**config.mk**
```make
export PLATFORM = asap7
export DESIGN_NAME = bit_sync_filt
export DESIGN_NICKNAME = d
export VERILOG_FILES = /design/src/rtl/bit_sync_filt.sv
export SDC_FILE = /design/constraint.sdc
export NUM_CORES = 1
export LEC_CHECK = 0
export ABC_AREA = 1
export BUFFER_PORTS_ARGS = -buffer_cell BUFx2_ASAP7_75t_R
export CORE_AREA = 1 1 5.1 5.3
export CORNER = WC
export CTS_BUF_LIST = BUFx8_ASAP7_75t_R
export DETAILED_ROUTE_END_ITERATION = 6
export DIE_AREA = 0 0 6.1 6.3
export MAX_ROUTING_LAYER = M5
export SLEW_MARGIN = 10
export SYNTH_ARGS = -nofsm -noshare
export SYNTH_HDL_FRONTEND = slang
export SYNTH_SLANG_ARGS = --single-unit
```
**constraint.sdc**
```tcl
# times in ps, capacitances in fF
create_clock -name clk_i -period 200 [get_ports clk_i]
set_input_delay 40 -clock clk_i [delete_from_list [all_inputs] [get_ports clk_i]]
set_output_delay 40 -clock clk_i [all_outputs]
set_load 3 [all_outputs]
```
**src/rtl/bit_sync_filt.sv**
```systemverilog
// bit_sync_filt: per-channel multi-flop synchroniser followed by a persistence filter.
// Defining BIT_SYNC_FILT_EDGE_EN compiles in the rise/fall/chg strobe logic.
module bit_sync_filt #(
  parameter int   WIDTH    = 1,
  parameter int   STAGES   = 2,
  parameter int   FILT_CNT = 4,
  parameter logic INIT_VAL = 1'b0
) (
  input  logic             clk_i,
  input  logic             rst_i,
  input  logic [WIDTH-1:0] bit_i,
  output logic [WIDTH-1:0] bit_o,
  output logic [WIDTH-1:0] rise_o,
  output logic [WIDTH-1:0] fall_o,
  output logic             chg_o
);

  localparam int               CW       = $clog2(FILT_CNT + 1);
  localparam logic [CW-1:0]    CNT_LAST = CW'(FILT_CNT - 1);
  localparam logic [CW-1:0]    CNT_ONE  = CW'(1);
  localparam logic [WIDTH-1:0] INIT_VEC = {WIDTH{INIT_VAL}};

  // The first two stages are the metastability flops; keep them adjacent in placement.
  (* ASYNC_REG = "TRUE" *) logic [WIDTH-1:0] meta0_q;
  (* ASYNC_REG = "TRUE" *) logic [WIDTH-1:0] meta1_q;
  logic [WIDTH-1:0] meta0_d;
  logic [WIDTH-1:0] meta1_d;
  logic [WIDTH-1:0] s;

  always_comb begin
    meta0_d = bit_i;
    meta1_d = meta0_q;
  end

  always_ff @(posedge clk_i or posedge rst_i) begin
    if (rst_i) begin
      meta0_q <= INIT_VEC;
      meta1_q <= INIT_VEC;
    end else begin
      meta0_q <= meta0_d;
      meta1_q <= meta1_d;
    end
  end

  if (STAGES > 2) begin : g_tail
    localparam int NT = STAGES - 2;
    logic [WIDTH-1:0] tail_q [NT];
    logic [WIDTH-1:0] tail_d [NT];

    always_comb begin
      tail_d[0] = meta1_q;
      for (int k = 1; k < NT; k++) begin
        tail_d[k] = tail_q[k-1];
      end
    end

    always_ff @(posedge clk_i or posedge rst_i) begin
      if (rst_i) begin
        for (int k = 0; k < NT; k++) begin
          tail_q[k] <= INIT_VEC;
        end
      end else begin
        for (int k = 0; k < NT; k++) begin
          tail_q[k] <= tail_d[k];
        end
      end
    end

    assign s = tail_q[NT-1];
  end else begin : g_no_tail
    assign s = meta1_q;
  end

  logic [CW-1:0]    cnt_q [WIDTH];
  logic [CW-1:0]    cnt_d [WIDTH];
  logic [WIDTH-1:0] bit_q;
  logic [WIDTH-1:0] bit_d;

  // A new level is taken only after it has disagreed with bit_q for FILT_CNT
  // consecutive cycles; any agreement in between restarts the count.
  always_comb begin
    bit_d = bit_q;
    for (int n = 0; n < WIDTH; n++) begin
      cnt_d[n] = '0;
      if (s[n] != bit_q[n]) begin
        if (cnt_q[n] == CNT_LAST) begin
          bit_d[n] = s[n];
        end else begin
          cnt_d[n] = cnt_q[n] + CNT_ONE;
        end
      end
    end
  end

  always_ff @(posedge clk_i or posedge rst_i) begin
    if (rst_i) begin
      bit_q <= INIT_VEC;
      for (int n = 0; n < WIDTH; n++) begin
        cnt_q[n] <= '0;
      end
    end else begin
      bit_q <= bit_d;
      for (int n = 0; n < WIDTH; n++) begin
        cnt_q[n] <= cnt_d[n];
      end
    end
  end

  assign bit_o = bit_q;

`ifdef BIT_SYNC_FILT_EDGE_EN
  logic [WIDTH-1:0] rise_q;
  logic [WIDTH-1:0] rise_d;
  logic [WIDTH-1:0] fall_q;
  logic [WIDTH-1:0] fall_d;

  // Strobes register alongside bit_q so they coincide with the first new-level cycle.
  always_comb begin
    rise_d = bit_d & ~bit_q;
    fall_d = ~bit_d & bit_q;
  end

  always_ff @(posedge clk_i or posedge rst_i) begin
    if (rst_i) begin
      rise_q <= '0;
      fall_q <= '0;
    end else begin
      rise_q <= rise_d;
      fall_q <= fall_d;
    end
  end

  assign rise_o = rise_q;
  assign fall_o = fall_q;
  assign chg_o  = |(rise_q | fall_q);
`else
  assign rise_o = '0;
  assign fall_o = '0;
  assign chg_o  = 1'b0;
`endif

endmodule

```
==> results of run 1 <==
-- flip-flops by register name, summed over array words and instances (netlist names) --
signal / flops
cnt_q: 3
meta0_q: 1
bit_o: 1
meta1_q: 1
-- per-stage QoR --
stage,hold slack (ps),util
4_1_cts,0.5577,0.4080
3_3_place_gp,46.82,0.3484
6_report,-0.7055,0.4080
5_1_grt,2.095,0.4080
2_1_floorplan,21.14,-
3_5_place_dp,47.13,0.3484
-- per-layer routing --
layer	track usage	wire, um	up-vias	share of wire
M1	-	-	96	-
M2	0.03838	19	120	0.40
M3	0.02766	20	9	0.43
M4	0.01032	4	3	0.085
M5	0.02067	2	0	0.043
M6	-	0	0	0
M7	-	0	-	0
-- logic make-up (layout without fill, tap and decap cells) --
| logic type | Yosys count | in the layout | share of synthesized area |
|---|---|---|---|
| buffers and inverters | 10 | 19 | 0.1267 |
| and+or+nand+nor | 7 | 7 | 0.2300 |
| DFF | 6 | 6 | 0.5200 |
| other | 2 | 9 | 0.02000 |
| xor gates and xnor gates | 2 | 2 | 0.07667 |
| AOI/OAI and AO/OA | 1 | 1 | 0.02667 |
-- area by class of cell --
type / count / area [sq um] / area share
clock buffer: 3 / 0.5249 / 0.07843
inverter: 7 / 0.3353 / 0.05011
multi-input combinational: 10 / 1.458 / 0.2179
sequential: 6 / 2.274 / 0.3399
tap: 30 / 0.8748 / 0.1307
tie: 9 / 0.3937 / 0.05882
timing repair buffer: 9 / 0.8311 / 0.1242
-- worst min-delay path by stage --
stage,start,end,slack (ps),cells after the start
after global routing,rst_i,cnt_q[2],2,2
after global placement,bit_i,meta0_q,47,1
after detailed placement,bit_i,meta0_q,47,1
final,rst_i,meta1_q,-0.7,2
after floorplan,bit_i,meta0_q,21,0
after CTS,rst_i,meta0_q,0.6,2
-- power by group --
part	switching, mW	leakage (nW)	total [mW]	internal, mW
combinational	0.0271	38.2	0.0533	0.0262
clock	0.0101	9.90	0.0496	0.0395
sequential	0.00627	13.4	0.0381	0.0318
total	0.0434	61.5	0.141	0.0976
-- cells in the mapped netlist --
cell	n
NOR2x2_ASAP7_75t_R	2
DFFASRHQNx1_ASAP7_75t_R	6
TIELOx1_ASAP7_75t_R	1
XNOR2x1_ASAP7_75t_R	1
NAND3x1_ASAP7_75t_R	1
XNOR2x2_ASAP7_75t_R	1
NAND2x1_ASAP7_75t_R	2
NOR3x2_ASAP7_75t_R	1
NOR2x1_ASAP7_75t_R	1
BUFx2_ASAP7_75t_R	3
TIEHIx1_ASAP7_75t_R	1
INVx2_ASAP7_75t_R	2
OAI21x1_ASAP7_75t_R	1
INVx1_ASAP7_75t_R	5
-- what timing repair did --
action,4_1_cts,5_1_grt
setup buffers,3,0
setup endpoints to repair,5,5
pin swaps,2,2
hold buffers,1,0
resized for setup,3,0
endpoints found under the hold margin,1,0
==> Implementation_results.wiki, run 1 <==
{| class="wikitable"
! Metric !! Value
|-
| Ant diodes || 0
|-
| Post-DP Area || 5.715 sq um
|-
| Category of the most critical setup path || reg2reg
|-
| Share of layout cells above drive strength 1 || 0.4091
|-
| Post-layout nets || 49
|-
| Share of the yosys chip area belonging to registers || 0.5200
|-
| Number of standard cells in the layout, taps in and fillers out || 74
|-
| Slowest cell on the critical path || DFFASRHQNx1_ASAP7_75t_R
|-
| Worst-path maximum fanout || 3
|-
| CTS Root Cell || BUFx8_ASAP7_75t_R
|-
| Class of the tightest hold or removal check || in2async
|-
| Count of pins on the block boundary || 7
|-
| Tmin final || 247.5 ps
|-
| #FFs+latches synth || 6
|-
| Final Instance Area || 6.692 sq um
|-
| Buffer depth of the longest clock path || 2
|-
| Critical path buffers and inverters || 1
|-
| Series of cell instances along the critical path || BUFx3, XNOR2x1, NOR2x2
|-
| Iteration count of the initial detailed-routing pass || 2
|-
| Number of buffers added on ports || 3
|-
| Number of clock sinks || 6
|-
| Final Cycle Share || 1.238
|-
| WP depth || 3
|-
| Hpwl dp || 43.60 um
|-
| Highest achievable clock rate || 4040 MHz
|-
| Antenna Violating Nets Remaining || 0
|-
| Leakage power of the design || 61.49 nW
|-
| RSZ-0062 raised after global routing || true
|-
| Family with the most delay on the worst path || flip-flops
|-
| Global-route total usage across every layer || 0.02485
|-
| Max Transition Viols Final || 0
|-
| Run status || finished with violations
|-
| Pwr dens || 21070 nW/um^2
|-
| Wire length per cell || 0.6351 um
|-
| Critical R2R Capture || cnt_q[0]
|-
| Number of distinct library cells after synthesis || 14
|-
| Filler cells || 96
|-
| DRC violations left || 0
|-
| Synthesis-to-finish area growth || 53.00%
|-
| Total wire length after detailed routing || 47 um
|-
| Pin count of the biggest net entering global routing || 7
|-
| Max-cap violations || 0
|-
| Type of origin of the critical path || register
|-
| Reg2reg start || bit_o
|-
| Hold WS || -0.7055 ps
|-
| Insertion delay to the later sink of the worst-skew pair || 57 ps
|-
| Post-synth top area share || 0.5200
|-
| Setup clock skew after layout || 0.8655 ps
|-
| Max-slew headroom at the worst pin || 0.6629
|-
| Via count of the first global-routing pass || 230
|-
| Critical Path Start || bit_o
|-
| Routability cong. || 0.4905
|-
| Least setup slack across all paths after layout || -47.53 ps
|-
| Die area || 38.43 sq um
|-
| Starting Density || 0.2667
|-
| Warning count from the yosys run || 1
|-
| DR iter-0 viols || 2
|-
| Synth Cell Area || 4.374 sq um
|-
| Final setup vio count || 5
|-
| Synth area leader || DFFASRHQNx1_ASAP7_75t_R
|-
| Total number of vias || 228
|-
| Number of cell rows || 15
|-
| Violated checks || hold timing, setup timing
|-
| Routed vias/inst || 3.081
|-
| Overall power of the completed layout || 141.0 uW
|-
| Actual transition at the worst max-transition pin || 107.9 ps
|-
| Peak supply drop || 0.004009 V
|-
| Most used cells in the layout excluding fill and tap cells || 6 x DFFASRHQNx1_ASAP7_75t_R, 6 x TIEHIx1_ASAP7_75t_R, 5 x INVx1_ASAP7_75t_R, 5 x BUFx2_ASAP7_75t_R
|-
| TritonCTS clock tree || done
|-
| Longest individual stage delay on the worst path || 98 ps
|-
| Critical path destination || cnt_q[0]
|-
| Worst reg2reg setup slack || -48 ps
|-
| Depth of the worst register-to-register path || 3
|-
| Placed Instances || 67
|-
| Setup TNS after final layout || -207.0 ps
|-
| Clock-pin slew of the registers on the worst-case setup and hold paths || 14 ps
|-
| Data arrival time of the worst path || 272 ps
|-
| Setup WS pre-CTS || -31.11 ps
|-
| Sort of element at the end of the critical path || register
|-
| Height of the die || 6.300 um
|-
| Maximum level of the CTS H-tree || 1
|-
| Syn_area_per_cell || 0.1562 sq um
|-
| Floorplan core area || 16.40 sq um
|-
| Number of CTS-inserted buffers || 3
|-
| Top post-synthesis cells by area || DFFASRHQNx1_ASAP7_75t_R 52%, NOR2x2_ASAP7_75t_R 6.7%, NOR3x2_ASAP7_75t_R 6.7%
|-
| Congestion Overflow GR || 0
|-
| Global-route wire length before repair || 84 um
|-
| Data required time at the worst endpoint || 225 ps
|-
| Final hold violation count || 6
|-
| Die width || 6.100 um
|-
| Post-synthesis instance total || 28
|}
Power figures use the tool's default switching activity.
==> run 2, diff against run 1 <==
--- a/config.mk
+++ b/config.mk
@@ -7,12 +7,13 @@
 export LEC_CHECK = 0
 export ABC_AREA = 1
 export BUFFER_PORTS_ARGS = -buffer_cell BUFx2_ASAP7_75t_R
-export CORE_AREA = 1 1 5.1 5.3
+export CORE_AREA = 0.8 0.8 4.9 5.1
 export CORNER = WC
 export CTS_BUF_LIST = BUFx8_ASAP7_75t_R
 export DETAILED_ROUTE_END_ITERATION = 6
-export DIE_AREA = 0 0 6.1 6.3
+export DIE_AREA = 0 0 5.7 5.9
 export MAX_ROUTING_LAYER = M5
+export PLACE_DENSITY = 0.49
 export SLEW_MARGIN = 10
 export SYNTH_ARGS = -nofsm -noshare
 export SYNTH_HDL_FRONTEND = slang
==> Implementation_results.wiki, run 2 (synthesis results as in run 1) <==
{| class="wikitable"
! Metric !! Value
|-
| DRC violations left || 0 (unchanged)
|-
| Final setup vio count || 5 (unchanged)
|-
| Pin count of the biggest net entering global routing || 7 (unchanged)
|-
| Number of buffers added on ports || 3 (unchanged)
|-
| Hpwl dp || 47.30 um (+8.5%)
|-
| Share of layout cells above drive strength 1 || 0.4222 (+0.01313)
|-
| Actual transition at the worst max-transition pin || 99.81 ps (-8.048 ps)
|-
| DR iter-0 viols || 0 (-2)
|-
| Maximum level of the CTS H-tree || 1 (unchanged)
|-
| Global-route wire length before repair || 94 um (+12%)
|-
| CTS Root Cell || BUFx8_ASAP7_75t_R
|-
| Worst-path maximum fanout || 3 (unchanged)
|-
| Violated checks || setup timing
|-
| Data arrival time of the worst path || 273 ps (about the same)
|-
| Routed vias/inst || 3.307 (+7.3%)
|-
| Routability cong. || 0.5124 (+4.5%)
|-
| Final Instance Area || 6.765 sq um (+1.1%)
|-
| Final hold violation count || 0 (-6)
|-
| Tmin final || 246.3 ps (-1.182 ps)
|-
| Number of CTS-inserted buffers || 3 (unchanged)
|-
| Height of the die || 5.900 um (-6.3%)
|-
| Storage element area || 2.274 sq um (unchanged)
|-
| Congestion Overflow GR || 0 (unchanged)
|-
| Pwr dens || 20940 nW/um^2 (-0.62%)
|-
| Die area || 33.63 sq um (-12%)
|-
| Highest achievable clock rate || 4059 MHz (+0.48%)
|-
| Setup TNS after final layout || -196.5 ps (+10.57 ps)
|-
| Utilization after layout || 0.4124 (+0.004444)
|-
| Reg with most FFs || cnt_q
|-
| Run status || finished with violations
|-
| Via count of the first global-routing pass || 235 (+2.2%)
|-
| Leakage power of the design || 62.40 nW (+1.5%)
|-
| Least setup slack across all paths after layout || -46.35 ps (+1.182 ps)
|-
| Total number of vias || 248 (+8.8%)
|-
| Category of the most critical setup path || reg2reg
|-
| Count of pins on the block boundary || 7 (unchanged)
|-
| Buffer depth of the longest clock path || 2 (unchanged)
|-
| Most used cells in the layout excluding fill and tap cells || 6 x DFFASRHQNx1_ASAP7_75t_R, 6 x TIEHIx1_ASAP7_75t_R, 6 x BUFx2_ASAP7_75t_R
|-
| Number of clock sinks || 6 (unchanged)
|-
| Final Cycle Share || 1.232 (-0.005909)
|-
| Number of flip-flops under the largest register name || 3 (unchanged)
|-
| Setup clock skew after layout || 0.8820 ps (+0.01656 ps)
|-
| Global-route total usage across every layer || 0.03255 (+0.007703)
|-
| Die width || 5.700 um (-6.6%)
|-
| Total wire length after detailed routing || 54 um (+15%)
|-
| Starting Density || 0.2667 (unchanged)
|-
| Floorplan core area || 16.40 sq um (unchanged)
|-
| RSZ-0062 raised after global routing || true
|-
| Sort of element at the end of the critical path || register
|-
| Antenna Violating Nets Remaining || 0 (unchanged)
|-
| Number of cell rows || 15 (unchanged)
|-
| Post-layout nets || 50 (+2.0%)
|-
| Overall power of the completed layout || 141.7 uW (+0.46%)
|-
| Wire length per cell || 0.7200 um (+13%)
|-
| Max Transition Viols Final || 0 (unchanged)
|-
| Post-DP Area || 5.715 sq um (unchanged)
|-
| Iteration count of the initial detailed-routing pass || 1 (-1)
|-
| Max-cap violations || 0 (unchanged)
|-
| Multi-input logic area || 1.458 sq um (unchanged)
|-
| Number of standard cells in the layout, taps in and fillers out || 75 (+1.4%)
|-
| TritonCTS clock tree || done
|-
| Type of origin of the critical path || register
|-
| Data required time at the worst endpoint || 226 ps (+2 ps)
|-
| Placed Instances || 67 (unchanged)
|-
| Peak supply drop || 0.004717 V (+18%)
|-
| Class of the tightest hold or removal check || in2reg
|-
| Clock-pin slew of the registers on the worst-case setup and hold paths || 14 ps (about the same)
|-
| Filler cells || 90 (-6.3%)
|-
| Ant diodes || 0 (unchanged)
|-
| Max-slew headroom at the worst pin || 0.6881 (+0.02515)
|-
| Insertion delay to the later sink of the worst-skew pair || 58 ps (about the same)
|-
| Synthesis-to-finish area growth || 54.67%
|}
[run 2: cell types whose count changed in the layout (fill, tap and decap cells not counted), sizes merged]
cell	before	now
BUF	12	13
[run 2: report_power, final]
part	switching, mW	internal [mW]	leakage, nW
combinational	0.0271	0.0266	39.1
clock	0.0103	0.0396	9.90
sequential	0.00620	0.0318	13.4
[run 2: final timing paths]
check | slack, ps | to | start | depth (start not counted)
max reg2reg | -46 | cnt_q[2] | bit_o | 3
min in group asynchronous | 25 | meta0_q | rst_i | 3
max in group asynchronous | 156 | cnt_q[2] | rst_i | 3
min reg2reg | 69 | meta1_q | meta0_q | 1
max | -46 | cnt_q[2] | bit_o | 3
min | 11 | meta0_q | bit_i | 2
[run 2: layout make-up]
| type | instances | share of cell area |
|---|---|---|
| tap | 30 | 0.1293 |
| clock buffer | 3 | 0.07759 |
| sequential | 6 | 0.3362 |
| tie | 9 | 0.05819 |
| inverter | 7 | 0.04957 |
| multi-input combinational | 10 | 0.2155 |
| timing repair buffer | 10 | 0.1336 |
[run 2: metrics by stage]
| stage | hold WS [ps] | setup WS (ps) |
|---|---|---|
| finish | 10.92 | -46.35 |
| global route | 11.86 | -50.87 |
| CTS | 10.60 | -46.14 |
| detailed placement | 46.96 | -31.61 |
| global placement | 47.14 | -28.73 |
| floorplan | 21.14 | -22.89 |
[run 2: timing repair]
action	in CTS	in global routing
endpoints found under the hold margin	4	0
resized for setup	3	0
hold buffers	2	0
setup endpoints to repair	5	5
setup buffers	3	0
pin swaps	1	2
[run 2: worst max-delay path, stage by stage, from the launching register on]
cell	delay, ps
DFFASRHQNx1_ASAP7_75t_R	96
BUFx3_ASAP7_75t_R	40
XNOR2x1_ASAP7_75t_R	53
NOR3x2_ASAP7_75t_R	26
[run 2: layer usage]
metal,up-vias,global-route usage,wire length [um]
M7,-,-,0
M6,0,-,0
M5,0,0.03285,5
M4,8,0.01108,3
M3,12,0.04832,27
M2,131,0.03388,16
M1,97,-,-
==> run 3, diff against run 2 <==
--- a/config.mk
+++ b/config.mk
@@ -13,7 +13,7 @@
 export DETAILED_ROUTE_END_ITERATION = 6
 export DIE_AREA = 0 0 5.7 5.9
 export MAX_ROUTING_LAYER = M5
-export PLACE_DENSITY = 0.49
+export PLACE_DENSITY = 0.51
 export SLEW_MARGIN = 10
 export SYNTH_ARGS = -nofsm -noshare
 export SYNTH_HDL_FRONTEND = slang
==> Implementation_results.wiki, run 3 (synthesis results as in run 1) <==
{| class="wikitable"
! Metric !! Value
|-
| RSZ-0062 raised after global routing || true
|-
| Buffer depth of the longest clock path || 2 (unchanged)
|-
| Via count of the first global-routing pass || 264 (+12%)
|-
| Final Cycle Share || 1.237 (+0.004905)
|-
| Category of the most critical setup path || reg2out
|-
| Final Instance Area || 6.707 sq um (-0.86%)
|-
| Depth of the worst register-to-register path || 3 (unchanged)
|-
| Worst reg2reg setup slack || -47 ps (about the same)
|-
| Most used cells in the layout excluding fill and tap cells || 6 x DFFASRHQNx1_ASAP7_75t_R, 6 x TIEHIx1_ASAP7_75t_R, 5 x INVx1_ASAP7_75t_R
|-
| Count of pins on the block boundary || 7 (unchanged)
|-
| Height of the die || 5.900 um (unchanged)
|-
| Family with the most delay on the worst path || flip-flops
|-
| Total wire length after detailed routing || 58 um (+7.4%)
|-
| Data arrival time of the worst path || 207 ps (-65 ps)
|-
| Max-cap violations || 0 (unchanged)
|-
| Synthesis-to-finish area growth || 53.33%
|-
| Critical Path Start || bit_o
|-
| Slowest cell on the critical path || DFFASRHQNx1_ASAP7_75t_R
|-
| Least setup slack across all paths after layout || -47.33 ps (-0.9810 ps)
|-
| Die width || 5.700 um (unchanged)
|-
| Maximum level of the CTS H-tree || 1 (unchanged)
|-
| Type of origin of the critical path || register
|-
| Number of buffers added on ports || 3 (unchanged)
|-
| Number of flip-flops under the largest register name || 3 (unchanged)
|-
| Filler cells || 90 (unchanged)
|-
| DR iter-0 viols || 0 (unchanged)
|-
| Congestion Overflow GR || 0 (unchanged)
|-
| Critical path buffers and inverters || 2 (+1)
|-
| Actual transition at the worst max-transition pin || 104.2 ps (+4.396 ps)
|-
| Insertion delay to the later sink of the worst-skew pair || 57 ps (about the same)
|-
| Routability cong. || 0.4685 (-8.6%)
|-
| Die area || 33.63 sq um (unchanged)
|-
| Floorplan core area || 16.40 sq um (unchanged)
|-
| Worst-path maximum fanout || 2 (-1)
|-
| Longest individual stage delay on the worst path || 98 ps (+2 ps)
|-
| Critical R2R Capture || cnt_q[0]
|-
| Final setup vio count || 5 (unchanged)
|-
| Setup WS pre-CTS || -32.35 ps (-0.7367 ps)
|-
| Total number of vias || 242 (-2.4%)
|-
| Final hold violation count || 6 (+6)
|-
| Violated checks || hold timing, setup timing
|-
| Series of cell instances along the critical path || INVx2, BUFx6f
|-
| Tmin final || 247.3 ps (+0.9810 ps)
|-
| Number of CTS-inserted buffers || 3 (unchanged)
|-
| Highest achievable clock rate || 4043 MHz (-0.40%)
|-
| Leakage power of the design || 62.10 nW (-0.49%)
|-
| Pwr dens || 21370 nW/um^2 (+2.0%)
|-
| Number of clock sinks || 6 (unchanged)
|-
| Ant diodes || 0 (unchanged)
|-
| Post-layout nets || 49 (-2.0%)
|-
| Global-route wire length before repair || 108 um (+15%)
|-
| Class of the tightest hold or removal check || in2async
|-
| Wire length per cell || 0.7838 um (+8.9%)
|-
| Max-slew headroom at the worst pin || 0.6743 (-0.01374)
|-
| Global-route total usage across every layer || 0.03597 (+0.003416)
|-
| Reg with most FFs || cnt_q
|-
| Number of cell rows || 15 (unchanged)
|-
| Hold WS || -0.5098 ps (-11.43 ps)
|-
| Utilization after layout || 0.4089 (-0.003555)
|-
| Iteration count of the initial detailed-routing pass || 1 (unchanged)
|-
| Clock-pin slew of the registers on the worst-case setup and hold paths || 14 ps (about the same)
|-
| Critical path destination || bit_o
|-
| Sort of element at the end of the critical path || output port
|-
| Routed vias/inst || 3.270 (-1.1%)
|-
| Multi-input logic area || 1.458 sq um (unchanged)
|-
| TritonCTS clock tree || done
|-
| DRC violations left || 0 (unchanged)
|-
| Data required time at the worst endpoint || 160 ps (-66 ps)
|-
| Peak supply drop || 0.004634 V (-1.8%)
|-
| Share of layout cells above drive strength 1 || 0.4091 (-0.01313)
|-
| Setup clock skew after layout || 0.7922 ps (-0.08984 ps)
|-
| Run status || finished with violations
|-
| Max Transition Viols Final || 0 (unchanged)
|-
| Starting Density || 0.2667 (unchanged)
|-
| Reg2reg start || bit_o
|-
| Post-DP Area || 5.715 sq um (unchanged)
|-
| WP depth || 2 (-1)
|-
| CTS Root Cell || BUFx8_ASAP7_75t_R
|-
| Pin count of the biggest net entering global routing || 7 (unchanged)
|-
| Antenna Violating Nets Remaining || 0 (unchanged)
|-
| Hpwl dp || 45.70 um (-3.4%)
|-
| Storage element area || 2.274 sq um (unchanged)
|}
run 3: cell count changes in the layout (fill, tap and decap cells not counted), sizes merged:
cell  delta
BUF      -1
run 3: worst min path at each step:
stage	to	slack [ps]
after global routing	meta0_q	2
after floorplan	meta0_q	21
after global placement	meta0_q	47
after CTS	meta0_q	0.8
after detailed placement	meta0_q	47
final	meta0_q	-0.5
run 3: routing by layer:
metal	global-route usage	routed length, um	vias up
M1	-	-	95
M2	0.04039	18	129
M3	0.06016	32	11
M4	0.01108	2	7
M5	0.02497	4	0
M6	-	0	0
M7	-	0	-
run 3: metrics by stage:
stage | setup TNS (ps) | std cells | hold WS [ps] | power (mW)
2_1_floorplan | -86.30 | 35 | 21.14 | 0.07469
3_3_place_gp | -108.9 | 67 | 47.12 | 0.08074
3_5_place_dp | -123.6 | 67 | 46.93 | 0.08179
4_1_cts | -209.2 | 74 | 0.7875 | 0.1430
5_1_grt | -236.3 | 74 | 2.373 | 0.1488
6_report | -208.0 | 74 | -0.5098 | 0.1433
run 3: final cells by class:
class / count / share of cell area
Sequential cell: 6 / 0.3391
Tie cell: 9 / 0.05870
Inverter: 7 / 0.05000
Clock buffer: 3 / 0.07826
Multi-Input combinational cell: 10 / 0.2174
Timing Repair Buffer: 9 / 0.1261
Tap cell: 30 / 0.1304
run 3: power breakdown:
part | switching (mW) | internal [mW] | total (mW)
combinational | 0.0280 | 0.0272 | 0.0552
sequential | 0.00632 | 0.0318 | 0.0381
clock | 0.0104 | 0.0396 | 0.0500
total | 0.0447 | 0.0985 | 0.143
run 3: what timing repair did:
item                       CTS  global route
setup buffers                3             0
gates resized for setup      3             1
hold buffers                 1             0
pin swaps                    1             2
hold endpoints to repair     1             0
setup endpoints to repair    5             5
run 3: worst reg2reg max path, stage by stage, from the launching register on:
cell and delay (ps):
DFFASRHQNx1_ASAP7_75t_R 98, BUFx3_ASAP7_75t_R 40, XNOR2x1_ASAP7_75t_R 54, NOR2x2_ASAP7_75t_R 23
